Note: the PDK is modified. The flow below ran on ASAP7 with modified .lib files, in which the cells' delays, pin capacitances and power were randomly rescaled. The results are therefore not those of the original ASAP7. The other PDK files (.lef, .gds, wire RC) are unchanged.

--- config.mk ---
export PLATFORM = asap7
export DESIGN_NAME = fixed_mac_seq
export DESIGN_NICKNAME = d
export VERILOG_FILES = /design/src/rtl/arith_pkg.sv /design/src/rtl/fixed_adder.sv /design/src/rtl/fixed_multi.sv /design/src/rtl/fixed_mac_seq.sv
export SDC_FILE = /design/constraint.sdc
export NUM_CORES = 1
export LEC_CHECK = 0
export ABC_AREA = 0
export ABC_CLOCK_PERIOD_IN_PS = 7820
export BUFFER_PORTS_ARGS = -buffer_cell BUFx2_ASAP7_75t_R
export CAP_MARGIN = 25
export CORE_UTILIZATION = 30
export CORNER = WC
export CTS_CLUSTER_DIAMETER = 40
export DETAILED_ROUTE_END_ITERATION = 6
export GPL_ROUTABILITY_DRIVEN = 1
export GPL_TIMING_DRIVEN = 0
export PLACE_DENSITY = 0.45
export SLEW_MARGIN = 10
export SYNTH_ARGS = -nofsm -noshare
export SYNTH_HDL_FRONTEND = slang
export SYNTH_SLANG_ARGS = --single-unit
export WC_NLDM_LIB_FILES = /design/modified/asap7sc7p5t_AO_RVT_SS_nldm_211120.lib /design/modified/asap7sc7p5t_INVBUF_RVT_SS_nldm_220122.lib /design/modified/asap7sc7p5t_OA_RVT_SS_nldm_211120.lib /design/modified/asap7sc7p5t_SIMPLE_RVT_SS_nldm_211120.lib /design/modified/asap7sc7p5t_SEQ_RVT_SS_nldm_220123.lib
--- constraint.sdc ---
# times in ps, capacitances in fF
create_clock -name clk -period 7820 [get_ports clk]
set_input_delay 1173 -clock clk [delete_from_list [all_inputs] [get_ports clk]]
set_output_delay 1173 -clock clk [all_outputs]
set_load 2 [all_outputs]
--- src/rtl/arith_pkg.sv ---
// Shared types and constants for the 8.8 fixed-point arithmetic blocks.
package arith_pkg;

    localparam int FIX_W = 16;
    localparam logic [FIX_W-1:0] FIX_ONE = 16'h0100;

    typedef enum logic [1:0] {
        IDLE = 2'd0,
        RUN  = 2'd1,
        DONE = 2'd2
    } mac_state_t;

endpackage

--- src/rtl/fixed_adder.sv ---
// Combinational 16-bit unsigned 8.8 adder; the sum wraps and c reports the carry out.
module fixed_adder
    import arith_pkg::*;
(
    input  logic [FIX_W-1:0] a,
    input  logic [FIX_W-1:0] b,
    output logic [FIX_W-1:0] sum,
    output logic             c
);

    assign {c, sum} = {1'b0, a} + {1'b0, b};

endmodule

--- src/rtl/fixed_multi.sv ---
// Combinational 8.8 x 8.8 unsigned multiplier built from shift-add partials,
// each partial truncated to 8.8 before summation; ovf flags integer bits lost above 16.
module fixed_multi
    import arith_pkg::*;
(
    input  logic [FIX_W-1:0] a,
    input  logic [FIX_W-1:0] b,
    output logic [FIX_W-1:0] p,
    output logic             ovf
);

    logic [31:0] sum;
    logic [31:0] part;

    // Sum of per-bit partials of b, each aligned back to 8.8 and truncated.
    always_comb begin
        sum  = 32'd0;
        part = 32'd0;
        for (int i = 0; i < FIX_W; i++) begin
            part = ({16'd0, a} << i) >> 4'd8;
            if (b[i]) begin
                sum = sum + part;
            end else begin
                sum = sum;
            end
        end
        p   = sum[15:0];
        ovf = |sum[31:16];
    end

endmodule

--- src/rtl/fixed_mac_seq.sv ---
// Multiply-accumulate sequencer: streams len operand pairs through a registered
// product stage into a wrapping 8.8 accumulator and hands back the sum and a sticky overflow.
module fixed_mac_seq
    import arith_pkg::*;
#(
    parameter int LEN_W = 8
) (
    input  logic             clk,
    input  logic             rst,
    input  logic             start,
    input  logic [LEN_W-1:0] len,
    output logic             busy,
    input  logic             in_valid,
    output logic             in_ready,
    input  logic [FIX_W-1:0] a,
    input  logic [FIX_W-1:0] b,
    output logic             out_valid,
    input  logic             out_ready,
    output logic [FIX_W-1:0] acc,
    output logic             ovf
);

    localparam logic [LEN_W-1:0] CNT_ZERO = {LEN_W{1'b0}};
    localparam logic [LEN_W-1:0] CNT_ONE  = LEN_W'(1);

    mac_state_t       state;
    logic [LEN_W-1:0] job_len;
    logic [LEN_W-1:0] accept_cnt;
    logic [LEN_W-1:0] accum_cnt;
    logic [FIX_W-1:0] p;
    logic             p_ovf;
    logic             p_vld;

    logic [FIX_W-1:0] mul_p;
    logic             mul_ovf;
    logic [FIX_W-1:0] add_sum;
    logic             add_c;
    logic             accept;

    fixed_multi u_mul (
        .a   (a),
        .b   (b),
        .p   (mul_p),
        .ovf (mul_ovf)
    );

    fixed_adder u_add (
        .a   (acc),
        .b   (p),
        .sum (add_sum),
        .c   (add_c)
    );

    // Status outputs decode straight from registered state; in_ready also looks at the accept count.
    assign busy      = (state != IDLE);
    assign out_valid = (state == DONE);
    assign in_ready  = (state == RUN) && (accept_cnt < job_len);
    assign accept    = in_valid && in_ready;

    // FSM, counters, product stage and accumulator.
    always_ff @(posedge clk) begin
        if (rst) begin
            state      <= IDLE;
            job_len    <= CNT_ZERO;
            accept_cnt <= CNT_ZERO;
            accum_cnt  <= CNT_ZERO;
            p          <= 16'h0000;
            p_ovf      <= 1'b0;
            p_vld      <= 1'b0;
            acc        <= 16'h0000;
            ovf        <= 1'b0;
        end else begin
            case (state)
                IDLE: begin
                    p_vld <= 1'b0;
                    if (start) begin
                        job_len    <= len;
                        accept_cnt <= CNT_ZERO;
                        accum_cnt  <= CNT_ZERO;
                        acc        <= 16'h0000;
                        ovf        <= 1'b0;
                        state      <= (len == CNT_ZERO) ? DONE : RUN;
                    end
                end
                RUN: begin
                    p_vld <= accept;
                    if (accept) begin
                        p          <= mul_p;
                        p_ovf      <= mul_ovf;
                        accept_cnt <= accept_cnt + CNT_ONE;
                    end
                    // Accumulate one cycle behind the product register; the last add ends the job.
                    if (p_vld) begin
                        acc       <= add_sum;
                        ovf       <= ovf | p_ovf | add_c;
                        accum_cnt <= accum_cnt + CNT_ONE;
                        if ((accum_cnt + CNT_ONE) == job_len) begin
                            state <= DONE;
                        end
                    end
                end
                DONE: begin
                    p_vld <= 1'b0;
                    if (out_ready) begin
                        state <= IDLE;
                    end
                end
                default: begin
                    state <= IDLE;
                    p_vld <= 1'b0;
                end
            endcase
        end
    end

endmodule

--- asap7_excerpts/config.mk ---
# From asap7/config.mk (excerpt)
# A value set with ?= is a default, which the design's own settings replace.
export DONT_USE_CELLS          = *x1p*_ASAP7* *xp*_ASAP7*
export DONT_USE_CELLS          += SDF* ICG*
export IO_PLACER_H             ?= M4
export IO_PLACER_V             ?= M5
export PLACE_DENSITY ?= 0.60
export MIN_ROUTING_LAYER       ?= M2
export MIN_CLK_ROUTING_LAYER   ?= M4
export MAX_ROUTING_LAYER       ?= M7
--- asap7_excerpts/tech.lef ---
# From asap7/lef/asap7_tech_1x_201209.lef (excerpt)
LAYER M2
  TYPE ROUTING ;
  DIRECTION HORIZONTAL ;
  WIDTH 0.018 ;
  PITCH 0.045 0.036 ;
END M2
LAYER M3
  TYPE ROUTING ;
  DIRECTION VERTICAL ;
  PITCH 0.036 ;
  WIDTH 0.018 ;
END M3
LAYER M4
  TYPE ROUTING ;
  DIRECTION HORIZONTAL ;
  PITCH 0.048 ;
  WIDTH 0.024 ;
END M4
LAYER M5
  TYPE ROUTING ;
  DIRECTION VERTICAL ;
  PITCH 0.048 ;
  WIDTH 0.024 ;
END M5
LAYER M6
  TYPE ROUTING ;
  DIRECTION HORIZONTAL ;
  PITCH 0.064 ;
  WIDTH 0.032 ;
END M6
LAYER M7
  TYPE ROUTING ;
  DIRECTION VERTICAL ;
  PITCH 0.064 ;
  WIDTH 0.032 ;
  TYPE ROUTING ;
  DIRECTION VERTICAL ;
END M7
# From asap7/lef/asap7sc7p5t_28_R_1x_220121a.lef (excerpt)
SITE asap7sc7p5t
  CLASS CORE ;
  SIZE 0.054 BY 0.270 ;
END asap7sc7p5t
--- asap7_excerpts/setRC.tcl ---
# From asap7/setRC.tcl (excerpt)
# Resistance in kohm and capacitance in fF, per um of wire. Final timing uses extracted values instead.
set_layer_rc -layer M2 -resistance 4.62311E-02 -capacitance 1.84542E-01
set_layer_rc -layer M3 -resistance 3.63251E-02 -capacitance 1.53955E-01
set_layer_rc -layer M4 -resistance 2.03083E-02 -capacitance 1.89434E-01
set_layer_rc -layer M5 -resistance 1.93005E-02 -capacitance 1.71593E-01
set_layer_rc -layer M6 -resistance 1.18619E-02 -capacitance 1.76146E-01
set_layer_rc -layer M7 -resistance 1.25311E-02 -capacitance 1.47030E-01
set_wire_rc -signal -resistance 3.23151E-02 -capacitance 1.73323E-01
set_wire_rc -clock -resistance 5.13971E-02 -capacitance 1.44549E-01
--- asap7_excerpts/modified/cells.lib ---
/* Modified .lib (not the original ASAP7 values) */
/* Excerpt of the modified library that the flow read. It holds, for a selection of cell families,
   the type with the most instances after synthesis of the first run. Some cells of the worst setup
   path after synthesis of the first run are included. Some of that path's arcs have their delay
   table, with only the index points near the path's slews and loads. Of an arc's conditions, only
   those that set its delay on the path are kept. Further tables are examples, with their first few
   index points only. All files have the units and conditions of the first. Other cells, attributes
   and tables are omitted. */
/* /design/modified/asap7sc7p5t_AO_RVT_SS_nldm_211120.lib (modified) */
library (asap7sc7p5t_AO_RVT_SS_nldm_211120) {
  delay_model : table_lookup;
  capacitive_load_unit (1,ff);
  leakage_power_unit : "1pW";
  time_unit : "1ps";
  voltage_unit : "1V";
  nom_voltage : 0.63;
  lu_table_template (delay_template_7x7_x1) {
    variable_1 : input_net_transition;
    variable_2 : total_output_net_capacitance;
  }
  cell (AO21x1_ASAP7_75t_R) {
    area : 0.08748;
    leakage_power () {
      value : 1212.63;
    }
    pin (Y) {
      direction : output;
      function : "(A1 * A2) + (B)";
      timing () {
        related_pin : "B";
        timing_sense : positive_unate;
        timing_type : combinational;
        when : "(!A1 * A2)";
        cell_rise (delay_template_7x7_x1) {
          index_1 ("5, 10, 20");
          index_2 ("0.72, 1.44, 2.88");
          values ( \
            "15.5269, 19.4386, 26.863", \
            "16.9705, 20.8633, 28.3112", \
            "19.7528, 23.6422, 31.1174" \
          );
        }
      }
    }
    pin (A1) {
      direction : input;
      capacitance : 0.601972;
    }
    pin (A2) {
      direction : input;
      capacitance : 0.618055;
    }
    pin (B) {
      direction : input;
      capacitance : 0.619095;
    }
  }
}
/* /design/modified/asap7sc7p5t_INVBUF_RVT_SS_nldm_220122.lib (modified) */
library (asap7sc7p5t_INVBUF_RVT_SS_nldm_211120) {
  lu_table_template (delay_template_7x7_x1) {
    variable_1 : input_net_transition;
    variable_2 : total_output_net_capacitance;
  }
  cell (BUFx2_ASAP7_75t_R) {
    area : 0.0729;
    leakage_power () {
      value : 1961.34;
    }
    pin (Y) {
      direction : output;
      function : "A";
      timing () {
        related_pin : "A";
        timing_sense : positive_unate;
        timing_type : combinational;
        cell_rise (delay_template_7x7_x1) {
          index_1 ("5, 10");
          index_2 ("1.44, 2.88, 5.76, 11.52");
          values ( \
            "15.6205, 19.0111, 25.1939, 37.1503", \
            "16.8347, 20.2404, 26.3596, 38.3683" \
          );
        }
      }
    }
    pin (A) {
      direction : input;
      capacitance : 0.39507;
    }
  }
  cell (INVx1_ASAP7_75t_R) {
    area : 0.04374;
    leakage_power () {
      value : 353.579;
    }
    pin (Y) {
      direction : output;
      function : "!A";
      timing () {
        related_pin : "A";
        timing_sense : negative_unate;
        timing_type : combinational;
        cell_rise (delay_template_7x7_x1) {
          index_1 ("5, 10, 20, 40, 80");
          index_2 ("0.72, 1.44, 2.88, 5.76, 11.52");
          values ( \
            "9.83667, 14.4771, 23.6399, 41.8913, 78.3256", \
            "11.5884, 16.2608, 25.4342, 43.6596, 80.0792", \
            "15.0579, 19.8285, 29.0224, 47.2264, 83.6408", \
            "19.966, 26.5579, 36.5367, 54.7933, 91.0971", \
            "26.4626, 35.6415, 49.4248, 69.8331, 106.25" \
          );
        }
      }
    }
    pin (A) {
      direction : input;
      capacitance : 0.538252;
    }
  }
}
/* /design/modified/asap7sc7p5t_OA_RVT_SS_nldm_211120.lib (modified) */
library (asap7sc7p5t_OA_RVT_SS_nldm_211120) {
  lu_table_template (delay_template_7x7_x1) {
    variable_1 : input_net_transition;
    variable_2 : total_output_net_capacitance;
  }
  cell (OA211x2_ASAP7_75t_R) {
    area : 0.11664;
    pin (Y) {
      direction : output;
      function : "(A1 * B * C) + (A2 * B * C)";
      timing () {
        related_pin : "C";
        timing_sense : positive_unate;
        timing_type : combinational;
        when : "(A1 * A2 * B)";
        cell_fall (delay_template_7x7_x1) {
          index_1 ("20, 40");
          index_2 ("1.44, 2.88, 5.76");
          values ( \
            "39.7688, 43.9216, 50.3931", \
            "44.6679, 48.7974, 55.2988" \
          );
        }
      }
    }
    pin (A1) {
      direction : input;
      capacitance : 0.343914;
    }
    pin (A2) {
      direction : input;
      capacitance : 0.365866;
    }
    pin (B) {
      direction : input;
      capacitance : 0.277356;
    }
    pin (C) {
      direction : input;
      capacitance : 0.285119;
    }
  }
  cell (OA21x2_ASAP7_75t_R) {
    area : 0.10206;
    leakage_power () {
      value : 1197.93;
    }
    pin (Y) {
      direction : output;
      function : "(A1 * B) + (A2 * B)";
    }
    pin (A1) {
      direction : input;
      capacitance : 0.389884;
    }
    pin (A2) {
      direction : input;
      capacitance : 0.412622;
    }
    pin (B) {
      direction : input;
      capacitance : 0.404022;
    }
  }
}
/* /design/modified/asap7sc7p5t_SIMPLE_RVT_SS_nldm_211120.lib (modified) */
library (asap7sc7p5t_SIMPLE_RVT_SS_nldm_211120) {
  lu_table_template (delay_template_7x7_x1) {
    variable_1 : input_net_transition;
    variable_2 : total_output_net_capacitance;
  }
  power_lut_template (power_template_7x7_x1) {
    variable_1 : input_transition_time;
    variable_2 : total_output_net_capacitance;
  }
  cell (AND2x2_ASAP7_75t_R) {
    area : 0.08748;
    leakage_power () {
      value : 2190.71;
    }
    pin (Y) {
      direction : output;
      function : "(A * B)";
    }
    pin (A) {
      direction : input;
      capacitance : 0.51462;
    }
    pin (B) {
      direction : input;
      capacitance : 0.563946;
    }
  }
  cell (AND4x1_ASAP7_75t_R) {
    area : 0.10206;
    pin (Y) {
      direction : output;
      function : "(A * B * C * D)";
      timing () {
        related_pin : "A";
        timing_sense : positive_unate;
        timing_type : combinational;
        cell_fall (delay_template_7x7_x1) {
          index_1 ("5, 10, 20");
          index_2 ("1.44, 2.88, 5.76");
          values ( \
            "21.689, 28.0864, 40.4443", \
            "23.2358, 29.6277, 42.012", \
            "26.3867, 32.8012, 45.1783" \
          );
        }
      }
    }
    pin (A) {
      direction : input;
      capacitance : 0.63602;
    }
    pin (B) {
      direction : input;
      capacitance : 0.587582;
    }
    pin (C) {
      direction : input;
      capacitance : 0.583405;
    }
    pin (D) {
      direction : input;
      capacitance : 0.605453;
    }
  }
  cell (FAx1_ASAP7_75t_R) {
    area : 0.20412;
    leakage_power () {
      value : 1379.55;
    }
    pin (CON) {
      direction : output;
      function : "(!A * !B) + (!A * !CI) + (!B * !CI)";
      timing () {
        related_pin : "CI";
        timing_sense : negative_unate;
        timing_type : combinational;
        when : "(A * !B)";
        cell_fall (delay_template_7x7_x1) {
          index_1 ("10, 20, 40, 80");
          index_2 ("2.88, 5.76");
          values ( \
            "39.4076, 63.8295", \
            "42.498, 66.907", \
            "48.8261, 73.586", \
            "62.4671, 86.9577" \
          );
        }
      }
      internal_power () {
        related_pin : "CI";
        when : "(!A * B)";
        rise_power (power_template_7x7_x1) {
          index_1 ("5, 10, 20");
          index_2 ("0.72, 1.44, 2.88");
          values ( \
            "0.114822, 0.11523, 0.115769", \
            "0.114122, 0.114828, 0.115501", \
            "0.112344, 0.113224, 0.114295" \
          );
        }
      }
    }
    pin (SN) {
      direction : output;
      function : "(A * B * !CI) + (A * !B * CI) + (!A * B * CI) + (!A * !B * !CI)";
    }
    pin (A) {
      direction : input;
      capacitance : 1.56372;
    }
    pin (B) {
      direction : input;
      capacitance : 1.71099;
    }
    pin (CI) {
      direction : input;
      capacitance : 1.29837;
    }
  }
  cell (NAND2x1_ASAP7_75t_R) {
    area : 0.08748;
    leakage_power () {
      value : 571.144;
    }
    pin (Y) {
      direction : output;
      function : "(!A) + (!B)";
      timing () {
        related_pin : "A";
        timing_sense : negative_unate;
        timing_type : combinational;
        cell_rise (delay_template_7x7_x1) {
          index_1 ("5, 10, 20");
          index_2 ("0.72, 1.44, 2.88");
          values ( \
            "13.4356, 17.6959, 26.0369", \
            "14.9114, 19.2082, 27.5839", \
            "18.0868, 22.3575, 30.7334" \
          );
        }
      }
      internal_power () {
        related_pin : "B";
        rise_power (power_template_7x7_x1) {
          index_1 ("5, 10");
          index_2 ("0.72, 1.44");
          values ( \
            "0.125416, 0.129338", \
            "0.120265, 0.125177" \
          );
        }
      }
    }
    pin (A) {
      direction : input;
      capacitance : 0.906401;
    }
    pin (B) {
      direction : input;
      capacitance : 0.905955;
    }
  }
  cell (NOR2x1_ASAP7_75t_R) {
    area : 0.08748;
    leakage_power () {
      value : 1163.18;
    }
    pin (Y) {
      direction : output;
      function : "(!A * !B)";
      timing () {
        related_pin : "A";
        timing_sense : negative_unate;
        timing_type : combinational;
        cell_rise (delay_template_7x7_x1) {
          index_1 ("5, 10, 20");
          index_2 ("0.72, 1.44, 2.88");
          values ( \
            "9.2035, 12.2726, 18.3437", \
            "10.2807, 13.3725, 19.4686", \
            "12.1455, 15.2604, 21.3936" \
          );
        }
      }
    }
    pin (A) {
      direction : input;
      capacitance : 0.855587;
    }
    pin (B) {
      direction : input;
      capacitance : 0.869645;
    }
  }
  cell (OR3x1_ASAP7_75t_R) {
    area : 0.08748;
    leakage_power () {
      value : 1285.86;
    }
    pin (Y) {
      direction : output;
      function : "(A) + (B) + (C)";
      timing () {
        related_pin : "C";
        timing_sense : positive_unate;
        timing_type : combinational;
        cell_fall (delay_template_7x7_x1) {
          index_1 ("10, 20");
          index_2 ("0.72, 1.44");
          values ( \
            "41.1834, 46.3258", \
            "43.0495, 48.184" \
          );
        }
      }
    }
    pin (A) {
      direction : input;
      capacitance : 0.505245;
    }
    pin (B) {
      direction : input;
      capacitance : 0.470031;
    }
    pin (C) {
      direction : input;
      capacitance : 0.47051;
    }
  }
  cell (XNOR2x2_ASAP7_75t_R) {
    area : 0.16038;
    leakage_power () {
      value : 2623.97;
    }
    pin (Y) {
      direction : output;
      function : "(A * B) + (!A * !B)";
      timing () {
        related_pin : "A";
        timing_sense : positive_unate;
        timing_type : combinational;
        when : "B";
        cell_rise (delay_template_7x7_x1) {
          index_1 ("5, 10");
          index_2 ("1.44, 2.88");
          values ( \
            "19.3355, 22.9039", \
            "20.138, 23.7076" \
          );
        }
      }
    }
    pin (A) {
      direction : input;
      capacitance : 0.875125;
    }
    pin (B) {
      direction : input;
      capacitance : 0.833027;
    }
  }
}
/* /design/modified/asap7sc7p5t_SEQ_RVT_SS_nldm_220123.lib (modified) */
library (asap7sc7p5t_SEQ_RVT_SS_nldm_220123) {
  lu_table_template (delay_template_7x7) {
    variable_1 : input_net_transition;
    variable_2 : total_output_net_capacitance;
  }
  power_lut_template (passive_power_template_7x1) {
    variable_1 : input_transition_time;
  }
  cell (DFFHQNx1_ASAP7_75t_R) {
    area : 0.2916;
    leakage_power () {
      value : 2990.83;
    }
    pin (QN) {
      direction : output;
      function : "IQN";
      timing () {
        related_pin : "CLK";
        timing_sense : non_unate;
        timing_type : rising_edge;
        cell_rise (delay_template_7x7) {
          index_1 ("5, 10, 20");
          index_2 ("0.72, 1.44, 2.88");
          values ( \
            "50.2923, 55.8703, 65.0042", \
            "51.6114, 57.1856, 66.3238", \
            "54.2979, 59.8686, 69.0033" \
          );
        }
      }
    }
    pin (CLK) {
      direction : input;
      capacitance : 0.410907;
      internal_power () {
        when : "(!D * !QN)";
        fall_power (passive_power_template_7x1) {
          index_1 ("5, 10");
          values ( \
            "0.225651, 0.2246" \
          );
        }
      }
    }
    pin (D) {
      direction : input;
      capacitance : 0.482748;
    }
    ff (IQN,IQNN) {
      clocked_on : "CLK";
      next_state : "!D";
    }
  }
}
The following results are with the modified .lib, not the original.
Word-level counts from Yosys, hierarchy flattened
Index checks and enable logic that the tools add are counted.
{"block": "classes", "bitwise": 3, "n_eq_ne": 8, "n_lt_le_gt_ge": 1, "muxes": 33, "n_addsub": 18, "reduce_logical": 13}
{"operator": "$mux 32", "n": 15}
{"operator": "$add 32x10->32", "n": 1}
{"operator": "$add 32x11->32", "n": 1}
{"operator": "$add 32x12->32", "n": 1}
{"operator": "$add 32x13->32", "n": 1}
{"operator": "$add 32x14->32", "n": 1}
{"operator": "$add 32x15->32", "n": 1}
{"operator": "$add 32x16->32", "n": 1}
{"operator": "$add 32x17->32", "n": 1}
{"operator": "$add 32x18->32", "n": 1}
{"operator": "$add 32x19->32", "n": 1}
{"operator": "$add 32x20->32", "n": 1}
{"operator": "$add 32x21->32", "n": 1}
{"operator": "$add 32x22->32", "n": 1}
{"operator": "$add 32x23->32", "n": 1}
{"operator": "$add 32x9->32", "n": 1}
{"operator": "$mux 16", "n": 2}
{"operator": "$mux 8", "n": 4}
{"operator": "$pmux 16 s2", "n": 1}
{"operator": "$pmux 8 s2", "n": 2}
{"operator": "$add 16x16->17", "n": 1}
{"operator": "$add 8x1->8 const B", "n": 2}
{"operator": "$reduce_or 16->1", "n": 1}
{"operator": "$mux 2", "n": 5}
{"operator": "other kinds (19)", "n": 28}
{"block": "totals", "output_inout_bits": 20, "input_bits": 45, "register_bits": 61, "wordCells": 85}

Logic depth before layout (Yosys ltp)
Gate-level depths: netlist of the first run.
{"block": "logic_depth", "ltp_word": 32, "depth_mapped": 90, "ltp_nobuf": 83}

By module
A second synthesis of the first run with hierarchy kept.
{"block": "hier_totals", "cells_unflattened": 2033, "area_unflattened_um2": 224.372}
{"module": "fixed_multi", "area_per_inst_um2": 162.202, "seq_area_each_um2": 0.000, "instances": 1, "cells_each": 1513}
{"module": "fixed_mac_seq", "area_per_inst_um2": 47.954, "seq_area_each_um2": 17.788, "instances": 1, "cells_each": 397}
{"module": "fixed_adder", "area_per_inst_um2": 14.216, "seq_area_each_um2": 0.000, "instances": 1, "cells_each": 123}

Worst setup path before layout of the first run
OpenSTA, ideal clock, no wires.
{"block": "synth_timing", "path_kind": "input port to flip-flop", "start": "input a[7]", "end": "register p_ovf", "required_ps": 7799.7, "path_slack_ps": 3300.4, "n_path_buf": 4, "t_arrival_ps": 4499.4, "stages": 79, "setup_time_ps": 20.3, "cell_sequence": "INVx1 -> AND3x1 -> AO21x1 -> AO21x1 -> FAx1 -> FAx1 -> INVx1 -> AO21x1 -> OR3x1 -> AND4x1 -> AND5x1 -> OR4x1 -> XOR2x2 -> INVx2 -> FAx1 -> AND2x2 -> AO21x1 -> FAx1 -> [... 43 more ...] -> FAx1 -> NAND2x1 -> OA21x2 -> BUFx2 -> FAx1 -> AOI21x1 -> OA21x2 -> BUFx2 -> FAx1 -> FAx1 -> FAx1 -> FAx1 -> INVx1 -> OR3x1 -> AOI21x1 -> OA211x2 -> AOI21x1 -> AO211x2"}
{"block": "synth_between", "elab_chain_cells": 31}
{"item": "start, declared", "line": "fixed_mac_seq.sv:15", "rtl": "input logic [FIX_W-1:0] a,"}
{"item": "$add 32x9->32", "line": "fixed_multi.sv:22", "rtl": "sum = sum + part;"}
{"item": "$mux 32", "line": "fixed_multi.sv:21", "rtl": "if (b[i]) begin"}
{"item": "$add 32x10->32", "line": "fixed_multi.sv:22"}
{"item": "$mux 32", "line": "fixed_multi.sv:21"}
{"item": "$add 32x11->32", "line": "fixed_multi.sv:22"}
{"item": "$mux 32", "line": "fixed_multi.sv:21"}
{"item": "$add 32x12->32", "line": "fixed_multi.sv:22"}
{"item": "$mux 32", "line": "fixed_multi.sv:21"}
{"item": "[... 15 more ...]"}
{"item": "$mux 32", "line": "fixed_multi.sv:21"}
{"item": "$add 32x21->32", "line": "fixed_multi.sv:22"}
{"item": "$mux 32", "line": "fixed_multi.sv:21"}
{"item": "$add 32x22->32", "line": "fixed_multi.sv:22"}
{"item": "$mux 32", "line": "fixed_multi.sv:21"}
{"item": "$add 32x23->32", "line": "fixed_multi.sv:22"}
{"item": "$mux 32 (*)", "line": "fixed_multi.sv:21"}
{"item": "$reduce_or 16->1 (*)", "line": "fixed_multi.sv:28", "rtl": "ovf = |sum[31:16];"}
{"item": "end signal, assigned", "line": "fixed_mac_seq.sv:89", "rtl": "p_ovf <= mul_ovf;"}
{"item": "end, declared", "line": "fixed_mac_seq.sv:31", "rtl": "logic p_ovf;"}
Mark *: on every way between the ends. The rest lies on a longest branch, timed or not.
A chain may end at the register's enable or synchronous reset.

Final worst setup path of the first run
Ends and elaborated chain as after synthesis.

The excerpt's cells in the synthesized netlist of the first run
{"cell": "INVx1", "n": 209, "area_um2": 9.142}
{"cell": "NAND2x1", "n": 173, "area_um2": 15.134}
{"cell": "BUFx2", "n": 165, "area_um2": 12.028}
{"cell": "FAx1", "n": 163, "area_um2": 33.272}
{"cell": "AO21x1", "n": 120, "area_um2": 10.498}
{"cell": "NOR2x1", "n": 85, "area_um2": 7.436}
{"cell": "OA21x2", "n": 82, "area_um2": 8.369}
{"cell": "AND2x2", "n": 81, "area_um2": 7.086}
{"cell": "DFFHQNx1", "n": 61, "area_um2": 17.788}
{"cell": "OR3x1", "n": 55, "area_um2": 4.811}
{"cell": "XNOR2x2", "n": 54, "area_um2": 8.661}
{"cell": "OA211x2", "n": 43, "area_um2": 5.016}
{"cell": "AND4x1", "n": 17, "area_um2": 1.735}
{"cell": "types not in the excerpt (31)", "n": 377, "area_um2": 48.391}
{"cell": "total", "n": 1685, "area_um2": 189.365}

Worst setup path after synthesis of the first run, arc by arc
OpenSTA, ideal clock, no wires.
{"block": "synth_path_start", "path_kind": "input port to flip-flop", "input_arrival_ps": 1173.0}
{"cell": "INVx1", "arc": "A -> Y", "edge_in_out": "fall -> rise", "input_transition_ps": 0.0, "fanout": 7, "output_load_fF": 9.97, "arc_delay_ps": 66.8, "out_arrival_ps": 1239.8}
{"cell": "AND3x1", "arc": "B -> Y", "edge_in_out": "rise -> rise", "input_transition_ps": 142.9, "fanout": 1, "output_load_fF": 0.61, "arc_delay_ps": 50.8, "out_arrival_ps": 1290.6}
{"cell": "AO21x1", "arc": "B -> Y", "edge_in_out": "rise -> rise", "input_transition_ps": 19.5, "fanout": 1, "output_load_fF": 0.62, "arc_delay_ps": 19.1, "out_arrival_ps": 1309.7}
{"cell": "AO21x1", "arc": "A2 -> Y", "edge_in_out": "rise -> rise", "input_transition_ps": 15.8, "fanout": 2, "output_load_fF": 2.16, "arc_delay_ps": 29.9, "out_arrival_ps": 1339.6}
{"cell": "FAx1", "arc": "CI -> CON", "edge_in_out": "rise -> fall", "input_transition_ps": 29.5, "fanout": 4, "output_load_fF": 3.47, "arc_delay_ps": 50.5, "out_arrival_ps": 1390.1}
{"cell": "FAx1", "arc": "B -> CON", "edge_in_out": "fall -> rise", "input_transition_ps": 96.4, "fanout": 3, "output_load_fF": 1.86, "arc_delay_ps": 70.0, "out_arrival_ps": 1460.1}
{"cell": "INVx1", "arc": "A -> Y", "edge_in_out": "rise -> fall", "input_transition_ps": 94.1, "fanout": 2, "output_load_fF": 1.52, "arc_delay_ps": 34.7, "out_arrival_ps": 1494.8}
{"cell": "AO21x1", "arc": "A2 -> Y", "edge_in_out": "fall -> fall", "input_transition_ps": 37.1, "fanout": 2, "output_load_fF": 0.88, "arc_delay_ps": 30.5, "out_arrival_ps": 1525.3}
{"cell": "OR3x1", "arc": "C -> Y", "edge_in_out": "fall -> fall", "input_transition_ps": 13.5, "fanout": 1, "output_load_fF": 0.64, "arc_delay_ps": 41.2, "out_arrival_ps": 1566.6}
{"cell": "AND4x1", "arc": "A -> Y", "edge_in_out": "fall -> fall", "input_transition_ps": 16.8, "fanout": 5, "output_load_fF": 4.67, "arc_delay_ps": 39.5, "out_arrival_ps": 1606.0}
{"cell": "AND5x1", "arc": "E -> Y", "edge_in_out": "fall -> fall", "input_transition_ps": 44.6, "fanout": 1, "output_load_fF": 0.47, "arc_delay_ps": 41.5, "out_arrival_ps": 1647.5}
{"cell": "OR4x1", "arc": "C -> Y", "edge_in_out": "fall -> fall", "input_transition_ps": 11.3, "fanout": 1, "output_load_fF": 0.87, "arc_delay_ps": 54.3, "out_arrival_ps": 1701.8}
{"cell": "[... 64 more ...]"}
{"cell": "BUFx2", "arc": "A -> Y", "edge_in_out": "rise -> rise", "input_transition_ps": 8.0, "fanout": 3, "output_load_fF": 3.18, "arc_delay_ps": 20.4, "out_arrival_ps": 4124.4}
{"cell": "FAx1", "arc": "B -> CON", "edge_in_out": "rise -> fall", "input_transition_ps": 18.3, "fanout": 1, "output_load_fF": 1.30, "arc_delay_ps": 30.6, "out_arrival_ps": 4155.0}
{"cell": "FAx1", "arc": "CI -> CON", "edge_in_out": "fall -> rise", "input_transition_ps": 62.4, "fanout": 1, "output_load_fF": 1.29, "arc_delay_ps": 50.4, "out_arrival_ps": 4205.4}
{"cell": "FAx1", "arc": "CI -> CON", "edge_in_out": "rise -> fall", "input_transition_ps": 74.1, "fanout": 3, "output_load_fF": 3.20, "arc_delay_ps": 63.1, "out_arrival_ps": 4268.6}
{"cell": "FAx1", "arc": "B -> CON", "edge_in_out": "fall -> rise", "input_transition_ps": 81.4, "fanout": 3, "output_load_fF": 1.91, "arc_delay_ps": 67.0, "out_arrival_ps": 4335.6}
{"cell": "FAx1", "arc": "CON -> SN", "edge_in_out": "rise -> fall", "input_transition_ps": 91.4, "fanout": 1, "output_load_fF": 0.54, "arc_delay_ps": 30.0, "out_arrival_ps": 4365.6}
{"cell": "INVx1", "arc": "A -> Y", "edge_in_out": "fall -> rise", "input_transition_ps": 43.4, "fanout": 1, "output_load_fF": 0.51, "arc_delay_ps": 18.5, "out_arrival_ps": 4384.1}
{"cell": "OR3x1", "arc": "A -> Y", "edge_in_out": "rise -> rise", "input_transition_ps": 21.4, "fanout": 1, "output_load_fF": 1.04, "arc_delay_ps": 25.1, "out_arrival_ps": 4409.2}
{"cell": "AOI21x1", "arc": "A2 -> Y", "edge_in_out": "rise -> fall", "input_transition_ps": 19.3, "fanout": 1, "output_load_fF": 0.28, "arc_delay_ps": 9.7, "out_arrival_ps": 4418.9}
{"cell": "OA211x2", "arc": "C -> Y", "edge_in_out": "fall -> fall", "input_transition_ps": 20.0, "fanout": 1, "output_load_fF": 1.20, "arc_delay_ps": 39.1, "out_arrival_ps": 4458.0}
{"cell": "AOI21x1", "arc": "A1 -> Y", "edge_in_out": "fall -> rise", "input_transition_ps": 15.4, "fanout": 1, "output_load_fF": 0.89, "arc_delay_ps": 14.3, "out_arrival_ps": 4472.3}
{"cell": "AO211x2", "arc": "B -> Y", "edge_in_out": "rise -> rise", "input_transition_ps": 22.1, "fanout": 1, "output_load_fF": 0.48, "arc_delay_ps": 27.1, "out_arrival_ps": 4499.4}
{"block": "synth_capture", "t_arrival_ps": 4499.4, "required_ps": 7799.7, "path_slack_ps": 3300.4}

The following results are with the modified .lib, not the original.
==> results of run 1 <==
-- stage by stage --
step | util [%] | setup slack [ps]
after floorplan | - | 3300
after global placement | 31.9 | 2863
after detailed placement | 31.9 | 2848
after CTS | 32.2 | 2892
after global routing | 32.2 | 2711
final | 32.2 | 2920
-- layout make-up --
class                   instances  area [µm²]  area share, %
clock buffers                  11        1.82          0.909
multi-input cells            1241         150           74.6
repair buffers                 50        3.65           1.82
plain buffers                 171        12.6           6.29
inverters                     212        9.32           4.65
well taps                     184        5.37           2.68
clock inverters                 4       0.292          0.145
flip-flops and latches         61        17.8           8.87
-- layer usage --
| layer | track usage, % | wire [µm] | vias up |
|---|---|---|---|
| M6 | 0 | 0 | 0 |
| M2 | 18.5 | 1970 | 8388 |
| M1 | - | - | 5344 |
| M4 | 0.766 | 209 | 57 |
| M5 | 0.594 | 48 | 0 |
| M3 | 17.1 | 2500 | 548 |
| M7 | 0 | 0 | - |
-- power by group --
group | switching, W | internal (W) | total (W) | leakage [nW]
clock network | 0.00000265 | 0.00000205 | 0.00000473 | 37.7
logic | 0.0000685 | 0.0000458 | 0.000116 | 1340
registers | 0.000000410 | 0.00000416 | 0.00000472 | 150
total | 0.0000715 | 0.0000521 | 0.000125 | 1530
-- cell usage in the layout, fill, tap and decap left out, types with 8 or more instances in the layout --
| master | instances |
|---|---|
| BUFx2 | 215 |
| INVx1 | 209 |
| NAND2x1 | 173 |
| FAx1 | 163 |
| AO21x1 | 120 |
| NOR2x1 | 85 |
| OA21x2 | 82 |
| AND2x2 | 81 |
| DFFHQNx1 | 61 |
| OR3x1 | 55 |
| XNOR2x2 | 54 |
| OAI21x1 | 51 |
| AND3x1 | 47 |
| OA211x2 | 43 |
| AOI21x1 | 39 |
| MAJx2 | 39 |
| OR2x2 | 37 |
| OR4x1 | 18 |
| AND4x1 | 17 |
| AO221x1 | 14 |
| AO31x2 | 13 |
| OA31x2 | 12 |
| AOI211x1 | 11 |
| NOR3x1 | 10 |
| AO22x1 | 9 |
| BUFx8 | 9 |
| NAND3x1 | 8 |
| OR5x1 | 8 |
-- worst max path at each step --
stage / depth (start not counted) / slack, ps / end / from
after floorplan: 79 / 3300 / p_ovf / a[7]
after global placement: 81 / 2863 / p_ovf / a[7]
after detailed placement: 81 / 2848 / p_ovf / a[7]
after CTS: 81 / 2892 / p_ovf / a[7]
after global routing: 81 / 2711 / p_ovf / a[7]
final: 81 / 2920 / p_ovf / a[7]
-- logic make-up (layout without fill, tap and decap cells) --
kind of cell | after synthesis | in the layout
XOR/XNOR | 63 | 63
AND/OR/NAND/NOR | 544 | 544
AO/OA/AOI/OAI | 432 | 432
adder cells (fa/ha/maj) | 202 | 202
flip-flops | 61 | 61
buffers and inverters | 383 | 448
-- flip-flops by register name, indices dropped and copies added, names as in the netlist --
name	flops
p_vld	1
p_ovf	1
accept_cnt	8
p	16
ovf	1
state	2
job_len	8
accum_cnt	8
acc	16
==> flow_metrics.env, run 1 <==
export IMPL_outcome="finished clean"
export IMPL_hold_start="p[8]"
export IMPL_slowest_stage="FAx1"
export IMPL_grt_pass1_vias=13400
export IMPL_clk_pin_slew_ps=13
export IMPL_r2r_end="ovf"
export IMPL_worstRegToRegCells=22
export IMPL_synth_largest_area_cell="FAx1"
export IMPL_wl_um=4730
export IMPL_final_cell_area_um2=200
export IMPL_synth_xor_area_share_pct=5.35
export IMPL_drv_cap=0
export IMPL_gp_congestion=0.576
export IMPL_power_density_nw_per_um2=624
export IMPL_wire_per_inst_um=2.44
export IMPL_crit_path_start_kind="primary input"
export IMPL_initial_core_util_pct=30.4
export IMPL_yosysUniqueCellTypes=44
export IMPL_p_total_w=0.000125
export IMPL_async_flop_share_pct=0
export IMPL_num_vias=14300
export IMPL_period_share_pct=62.7
export IMPL_finalHoldViolCount=0
export IMPL_placed_area_um2=198
export IMPL_drv_slew=0
export IMPL_cts_max_level=3
export IMPL_final_setup_skew_ps=2.87
export IMPL_cts_root_buf="BUFx8"
export IMPL_die_h_um=27.1
export IMPL_tightest_slew_ps=223
export IMPL_cts_buffers=9
export IMPL_worstSetupPathType="in2reg"
export IMPL_finalSetupViolations=0
export IMPL_synth_nets=1893
export IMPL_core_rowCount=92
export IMPL_maxSlewHeadroom_pct=30.4
export IMPL_dieArea_um2=736
export IMPL_ir_worst_vdd_uv=204
export IMPL_ys_warn_count=1
export IMPL_cpLargestDelayFamily="adder cells"
export IMPL_synth_comb_area_leader="compound AO/OA/AOI/OAI gates"
export IMPL_final_cells=1934
export IMPL_drc=0
export IMPL_hold_ws_ps=70.2
export IMPL_crit_buf_inv=14
export IMPL_io_buffers=50
export IMPL_cts_setup_buffers=0
export IMPL_io_pins=65
export IMPL_antenna_cells=0
export IMPL_synth_most_common_cell="INVx1"
export IMPL_worstPathRequired_ps=7860
export IMPL_synth_seq_cells=61
export IMPL_nets=1954
export IMPL_area_growth_pct=5.87
export IMPL_drive_gt1_share_pct=35.9
export IMPL_rsz0062_at_grt="false"
export IMPL_avgSynthCellArea_um2=0.112
export IMPL_grt_pass1_wl_um=7300
export IMPL_via_per_inst=7.41
export IMPL_synthAdderAreaFrac_pct=20.3
export IMPL_track_usage_pct=7.73
export IMPL_die_w_um=27.1
export IMPL_cts_hold_fix_buffers=0
export IMPL_synth_compound_area_share_pct=27.1
export IMPL_yosysSeqAreaShare_pct=9.39
export IMPL_setup_tns_ps=0
export IMPL_synth_top_area_share_pct=17.6
export IMPL_yosys_area_share_simple_pct=26.3
export IMPL_cts_resized=0
export IMPL_cpPeakStageDelay_ps=144
export IMPL_core_area_um2=622
export IMPL_yosys_top_cells_count="209 x INVx1, 173 x NAND2x1, 165 x BUFx2, 163 x FAx1, 120 x AO21x1"
export IMPL_fillCellCount=3122
export IMPL_max_freq_mhz=204
export IMPL_crit_fanout=12
export IMPL_synthFlopType="DFFHQNx1"
export IMPL_min_path_type="reg2reg"
export IMPL_drtIter0Drc=398
export IMPL_grt_ovfl_total=0
export IMPL_yosys_top_cells_area="FAx1 18%, DFFHQNx1 9.4%, NAND2x1 8.0%"
export IMPL_rr_startpoint="acc[0]"
export IMPL_cts_sinks=61
export IMPL_clockBufferDepth=2
export IMPL_min_period_ps=4900
export IMPL_holdPathStages=1
export IMPL_cp_arrival_ps=4940
export IMPL_worst_setup_path_end_kind="flip-flop"
export IMPL_synth_area_um2=189
export IMPL_syn_inst=1685
export IMPL_dp_cells=1919
export IMPL_leakage_nw=1530
export IMPL_antenna_left=0
export IMPL_clock_latency_ps=45
export IMPL_r2r_slack_ps=6898
export IMPL_dp_hpwl_um=3950
export IMPL_drtPass1Iterations=4
export IMPL_grt_max_degree=19
export IMPL_cp_common_cell="FAx1"
export IMPL_cts_tree="built"
export IMPL_worstHoldEndpoint="p[8]"
Power figures use the tool's default switching activity.
==> inputs of run 2 (changes only) <==
- ABC_AREA: 0 -> 1
- ABC_CLOCK_PERIOD_IN_PS: 7820 -> 4590
- clock period: 7820 -> 4590 ps (I/O delays scaled with it)
The following results are with the modified .lib, not the original.
==> flow_metrics.env, run 2 <==
export IMPL_final_cell_area_um2=184
export IMPL_grt_max_degree=20
export IMPL_synth_largest_area_cell="FAx1"
export IMPL_layout_common_cells="283 x INVx1, 220 x NOR2x1, 163 x FAx1"
export IMPL_fillCellCount=2846
export IMPL_leakage_nw=1400
export IMPL_core_area_um2=568
export IMPL_cts_root_buf="BUFx8"
export IMPL_die_w_um=26.0
export IMPL_clock_latency_ps=45
export IMPL_antenna_cells=0
export IMPL_initial_core_util_pct=30.3
export IMPL_tightest_slew_ps=200
export IMPL_ys_warn_count=1
export IMPL_min_period_ps=4036
export IMPL_drtIter0Drc=223
export IMPL_core_rowCount=88
export IMPL_cts_max_level=3
export IMPL_yosys_top_cells_area="FAx1 19%, NOR2x1 11%, DFFHQNx1 10%"
export IMPL_track_usage_pct=6.92
export IMPL_final_cells=1813
export IMPL_fin_ws_ps=554
export IMPL_crit_path_start_kind="primary input"
export IMPL_drv_cap=0
export IMPL_period_share_pct=87.9
export IMPL_p_total_w=0.000226
export IMPL_grt_pass1_vias=11600
export IMPL_top_regs="acc: 16 flops, p: 16 flops"
export IMPL_worstSetupPathType="in2reg"
export IMPL_synth_comb_area_leader="compound AO/OA/AOI/OAI gates"
export IMPL_synth_compound_area_share_pct=26.5
export IMPL_synthAdderAreaFrac_pct=19.5
export IMPL_cp_common_cell="FAx1"
export IMPL_worstPathRequired_ps=4629
export IMPL_clockBufferDepth=2
export IMPL_synth_nets=1777
export IMPL_drtPass1Iterations=4
export IMPL_syn_inst=1569
export IMPL_ir_worst_vdd_uv=547
export IMPL_drive_gt1_share_pct=25.0
export IMPL_num_vias=11900
export IMPL_crit_buf_inv=16
export IMPL_finalHoldViolCount=0
export IMPL_cts_resized=0
export IMPL_power_density_nw_per_um2=1230
export IMPL_cpLargestDelayFamily="adder cells"
export IMPL_synth_top_area_share_pct=19.3
export IMPL_cts_hold_fix_buffers=0
export IMPL_grt_ovfl_total=0
export IMPL_clk_pin_slew_ps=14
export IMPL_maxSlewHeadroom_pct=37.6
export IMPL_cts_setup_buffers=0
export IMPL_dp_cells=1797
export IMPL_wire_per_inst_um=2.09
export IMPL_area_growth_pct=6.59
export IMPL_seqCellArea_um2=17.8
export IMPL_antenna_left=0
export IMPL_cts_sinks=61
export IMPL_min_path_type="reg2reg"
export IMPL_rsz0062_at_grt="false"
export IMPL_drc=0
export IMPL_die_h_um=26.0
export IMPL_synth_xor_area_share_pct=7.76
export IMPL_place_ws_ps=479
export IMPL_max_freq_mhz=248
export IMPL_final_setup_skew_ps=2.69
export IMPL_multi_input_area_um2=132
export IMPL_cts_buffers=9
export IMPL_outcome="finished clean"
export IMPL_placed_area_um2=181
export IMPL_gp_congestion=0.557
export IMPL_final_common_cell="INVx1"
export IMPL_setup_tns_ps=0
export IMPL_nets=1840
export IMPL_io_pins=65
export IMPL_dieArea_um2=675
export IMPL_grt_pass1_wl_um=5990
export IMPL_cts_tree="built"
export IMPL_yosysSeqAreaShare_pct=10.3
export IMPL_worst_setup_path_end_kind="flip-flop"
export IMPL_slowest_stage="FAx1"
export IMPL_wl_um=3790
export IMPL_async_flop_share_pct=0
export IMPL_yosysUniqueCellTypes=44
export IMPL_yosys_top_cells_count="283 x INVx1, 220 x NOR2x1, 163 x FAx1, 158 x AO21x1, 131 x OAI21x1"
export IMPL_io_buffers=52
export IMPL_avgSynthCellArea_um2=0.110
export IMPL_yosys_area_share_simple_pct=22.5
export IMPL_synth_seq_cells=61
export IMPL_finalSetupViolations=0
export IMPL_via_per_inst=6.54
export IMPL_cp_arrival_ps=4075
export IMPL_synth_most_common_cell="INVx1"
export IMPL_synthFlopType="DFFHQNx1"
export IMPL_synth_area_um2=172
export IMPL_drv_slew=0
export IMPL_crit_fanout=12
export IMPL_cpPeakStageDelay_ps=113
export IMPL_dp_hpwl_um=3260
==> run 2: changes by cell type after synthesis, moves of 43 or more <==
cell | previous run | this run
NOR2x1 | 85 | 220
BUFx2 | 165 | 43
OAI21x1 | 51 | 131
INVx1 | 209 | 283
NAND2x1 | 173 | 104
XOR2x2 | 7 | 67
OR3x1 | 55 | 11
XNOR2x2 | 54 | 11
==> run 2: path summary, 6_finish.rpt <==
check / startpoint / to / slack [ps] / cells after the start
worst min register to register: acc[4] / acc[4] / 69 / 3
worst max register to register: p[0] / ovf / 3746 / 25
worst max-delay path: a[7] / p_ovf / 554 / 81
worst min-delay path: acc[4] / acc[4] / 69 / 3
==> run 2: metal layers <==
layer | global-route usage (%) | routed length [µm]
M2 | 15.7 | 1560
M3 | 15.5 | 2020
M4 | 0.671 | 132
M5 | 1.27 | 73
M6 | 0 | 0
M7 | 0 | 0
==> run 2: metrics by stage <==
step / hold WS [ps] / util (%)
final: 69.5 / 32.3
after global routing: 73.7 / 32.3
after CTS: 70.5 / 32.3
after detailed placement: 70.4 / 31.9
after global placement: 69.1 / 31.9
after floorplan: 67.5 / -
==> run 2: cell families (layout without fill, tap and decap cells) <==
kind of cell    count (synthesis)  count (layout)
xor+xnor                       83              83
fa+ha+maj                     166             166
simple gates                  429             429
buf+inv                       395             463
flops                          61              61
compound gates                435             435
==> run 2: where the power goes <==
| group | internal, W | switching, W | leakage (nW) |
|---|---|---|---|
| registers | 0.00000762 | 0.00000136 | 150 |
| logic | 0.0000819 | 0.000125 | 1200 |
| clock network | 0.00000423 | 0.00000444 | 46.7 |
==> run 2: layout make-up <==
type	count	share of cell area, %
Clock inverter	3	0.0952
Sequential cell	61	9.68
Multi-Input combinational cell	1113	71.6
Buffer	84	4.83
Clock buffer	13	1.24
Tap cell	176	2.79
Inverter	311	7.74
Timing Repair Buffer	52	2.06
==> run 2: worst register-to-register path: stages (launching register included) <==
cell and delay, ps:
DFFHQNx1 68, NOR2x1 13, INVx1 18, FAx1 30, INVx1 25, FAx1 43, FAx1 50, INVx1 36
FAx1 40, OR3x1 52, AO22x1 37, FAx1 55, INVx1 31, AOI21x1 17, AO21x1 32, AND3x1 35
OR3x1 21, INVx1 15, OR2x2 34, OA211x2 37, AOI21x1 21, NAND2x1 18, AO21x1 26, OA211x2 34
AO21x1 27, AOI21x1 13
==> inputs of run 3 (changes only) <==
- CTS_BUF_LIST: default -> BUFx2_ASAP7_75t_R BUFx4_ASAP7_75t_R BUFx8_ASAP7_75t_R
The following results are with the modified .lib, not the original.
==> flow_metrics.env, run 3 (synthesis gave the netlist of run 2 again) <==
export IMPL_num_vias=11900
export IMPL_clk_pin_slew_ps=13
export IMPL_tightest_slew_ps=200
export IMPL_dieArea_um2=675
export IMPL_grt_ovfl_total=0
export IMPL_grt_pass1_vias=11600
export IMPL_clock_latency_ps=45
export IMPL_cpPeakStageDelay_ps=113
export IMPL_grt_max_degree=20
export IMPL_final_setup_skew_ps=2.26
export IMPL_antenna_left=0
export IMPL_max_freq_mhz=248
export IMPL_wire_per_inst_um=2.09
export IMPL_top_regs="acc: 16 flops, p: 16 flops"
export IMPL_cts_root_buf="BUFx8"
export IMPL_area_growth_pct=6.53
export IMPL_drtPass1Iterations=4
export IMPL_outcome="finished clean"
export IMPL_antenna_cells=0
export IMPL_die_w_um=26.0
export IMPL_drtIter0Drc=219
export IMPL_cts_buffers=9
export IMPL_min_path_type="reg2reg"
export IMPL_r2r_slack_ps=3746
export IMPL_die_h_um=26.0
export IMPL_crit_fanout=12
export IMPL_worstRegToRegCells=25
export IMPL_min_period_ps=4036
export IMPL_finalHoldViolCount=0
export IMPL_maxSlewHeadroom_pct=37.6
export IMPL_r2r_end="ovf"
export IMPL_final_common_cell="INVx1"
export IMPL_worstSetupPathType="in2reg"
export IMPL_cp_common_cell="FAx1"
export IMPL_grt_pass1_wl_um=5990
export IMPL_power_density_nw_per_um2=1230
export IMPL_drive_gt1_share_pct=25.0
export IMPL_utilization_pct=32.3
export IMPL_seqCellArea_um2=17.8
export IMPL_cts_hold_fix_buffers=0
export IMPL_drv_slew=0
export IMPL_period_share_pct=87.9
export IMPL_multi_input_area_um2=132
export IMPL_layout_common_cells="283 x INVx1, 220 x NOR2x1, 163 x FAx1"
export IMPL_via_per_inst=6.55
export IMPL_cts_sinks=61
export IMPL_worst_setup_path_end_kind="flip-flop"
export IMPL_wl_um=3790
export IMPL_cp_arrival_ps=4075
export IMPL_slowest_stage="FAx1"
export IMPL_drv_cap=0
export IMPL_crit_path_start_kind="primary input"
export IMPL_initial_core_util_pct=30.3
export IMPL_cts_max_level=3
export IMPL_core_rowCount=88
export IMPL_io_buffers=52
export IMPL_clockBufferDepth=2
export IMPL_track_usage_pct=6.93
export IMPL_drc=0
export IMPL_cts_tree="built"
export IMPL_ir_worst_vdd_uv=547
export IMPL_cts_resized=0
export IMPL_leakage_nw=1390
export IMPL_hold_start="acc[4]"
export IMPL_gp_congestion=0.557
export IMPL_worstHoldEndpoint="acc[4]"
export IMPL_nets=1840
export IMPL_finalSetupViolations=0
export IMPL_cts_setup_buffers=0
export IMPL_worstPathRequired_ps=4630
export IMPL_fillCellCount=2848
export IMPL_holdPathStages=3
export IMPL_rsz0062_at_grt="false"
export IMPL_dp_hpwl_um=3260
export IMPL_core_area_um2=568
export IMPL_rr_startpoint="p[0]"
export IMPL_io_pins=65
export IMPL_setup_tns_ps=0
## run 3: changes by cell type in the layout (fill, tap and decap cells not counted)
cell     previous run  this run
BUFx6f             23        20
BUFx8              10        13
BUFx12f             5         4
INVx3               3         4
## run 3: stage by stage
step                      cell area (µm²)  power, W  setup slack (ps)  cells  hold slack, ps
after floorplan                       172  0.000201               820   1569            67.5
after global placement                181  0.000218               502   1797            69.1
after detailed placement              181  0.000220               479   1797            70.4
after CTS                             184  0.000229               520   1813            70.6
after global routing                  184  0.000242               348   1813            73.7
final                                 184  0.000226               554   1813            69.5
## run 3: where the power goes
group	total [W]	leakage, nW	internal (W)	switching [W]
Combinational	0.000208	1200	0.0000819	0.000125
Clock	0.00000839	42.8	0.00000399	0.00000436
Sequential	0.00000913	150	0.00000762	0.00000136
## run 3: worst max-delay path, delay by kind of cell
kind | cells | cell delay, ps
compound gates | 18 | 480
xor+xnor | 1 | 29
fa+ha+maj | 31 | 1944
buf+inv | 16 | 490
simple gates | 15 | 424
## run 3: metal layers
metal,vias up,GRT usage [%],routed length [µm]
M5,0,1.29,75
M2,6884,15.7,1560
M1,4645,-,-
M6,0,0,0
M7,-,0,0
M3,309,15.5,2020
M4,42,0.671,135
## run 3: how the worst max path moves through the flow
stage | from | end | slack, ps | depth (start not counted)
3_5_place_dp | a[7] | p_ovf | 479 | 81
4_1_cts | a[7] | p_ovf | 520 | 81
2_1_floorplan | a[7] | p_ovf | 820 | 78
5_1_grt | a[7] | p_ovf | 348 | 81
6_report | a[7] | p_ovf | 554 | 81
3_3_place_gp | a[7] | p_ovf | 502 | 79
## run 3: area by class of cell
class                      count  area share [%]
multi-input combinational   1113            71.6
clock buffer                  12            1.14
clock inverter                 4           0.135
timing repair buffer          52            2.06
sequential                    61            9.68
tap                          176            2.79
inverter                     311            7.74
buffer                        84            4.83
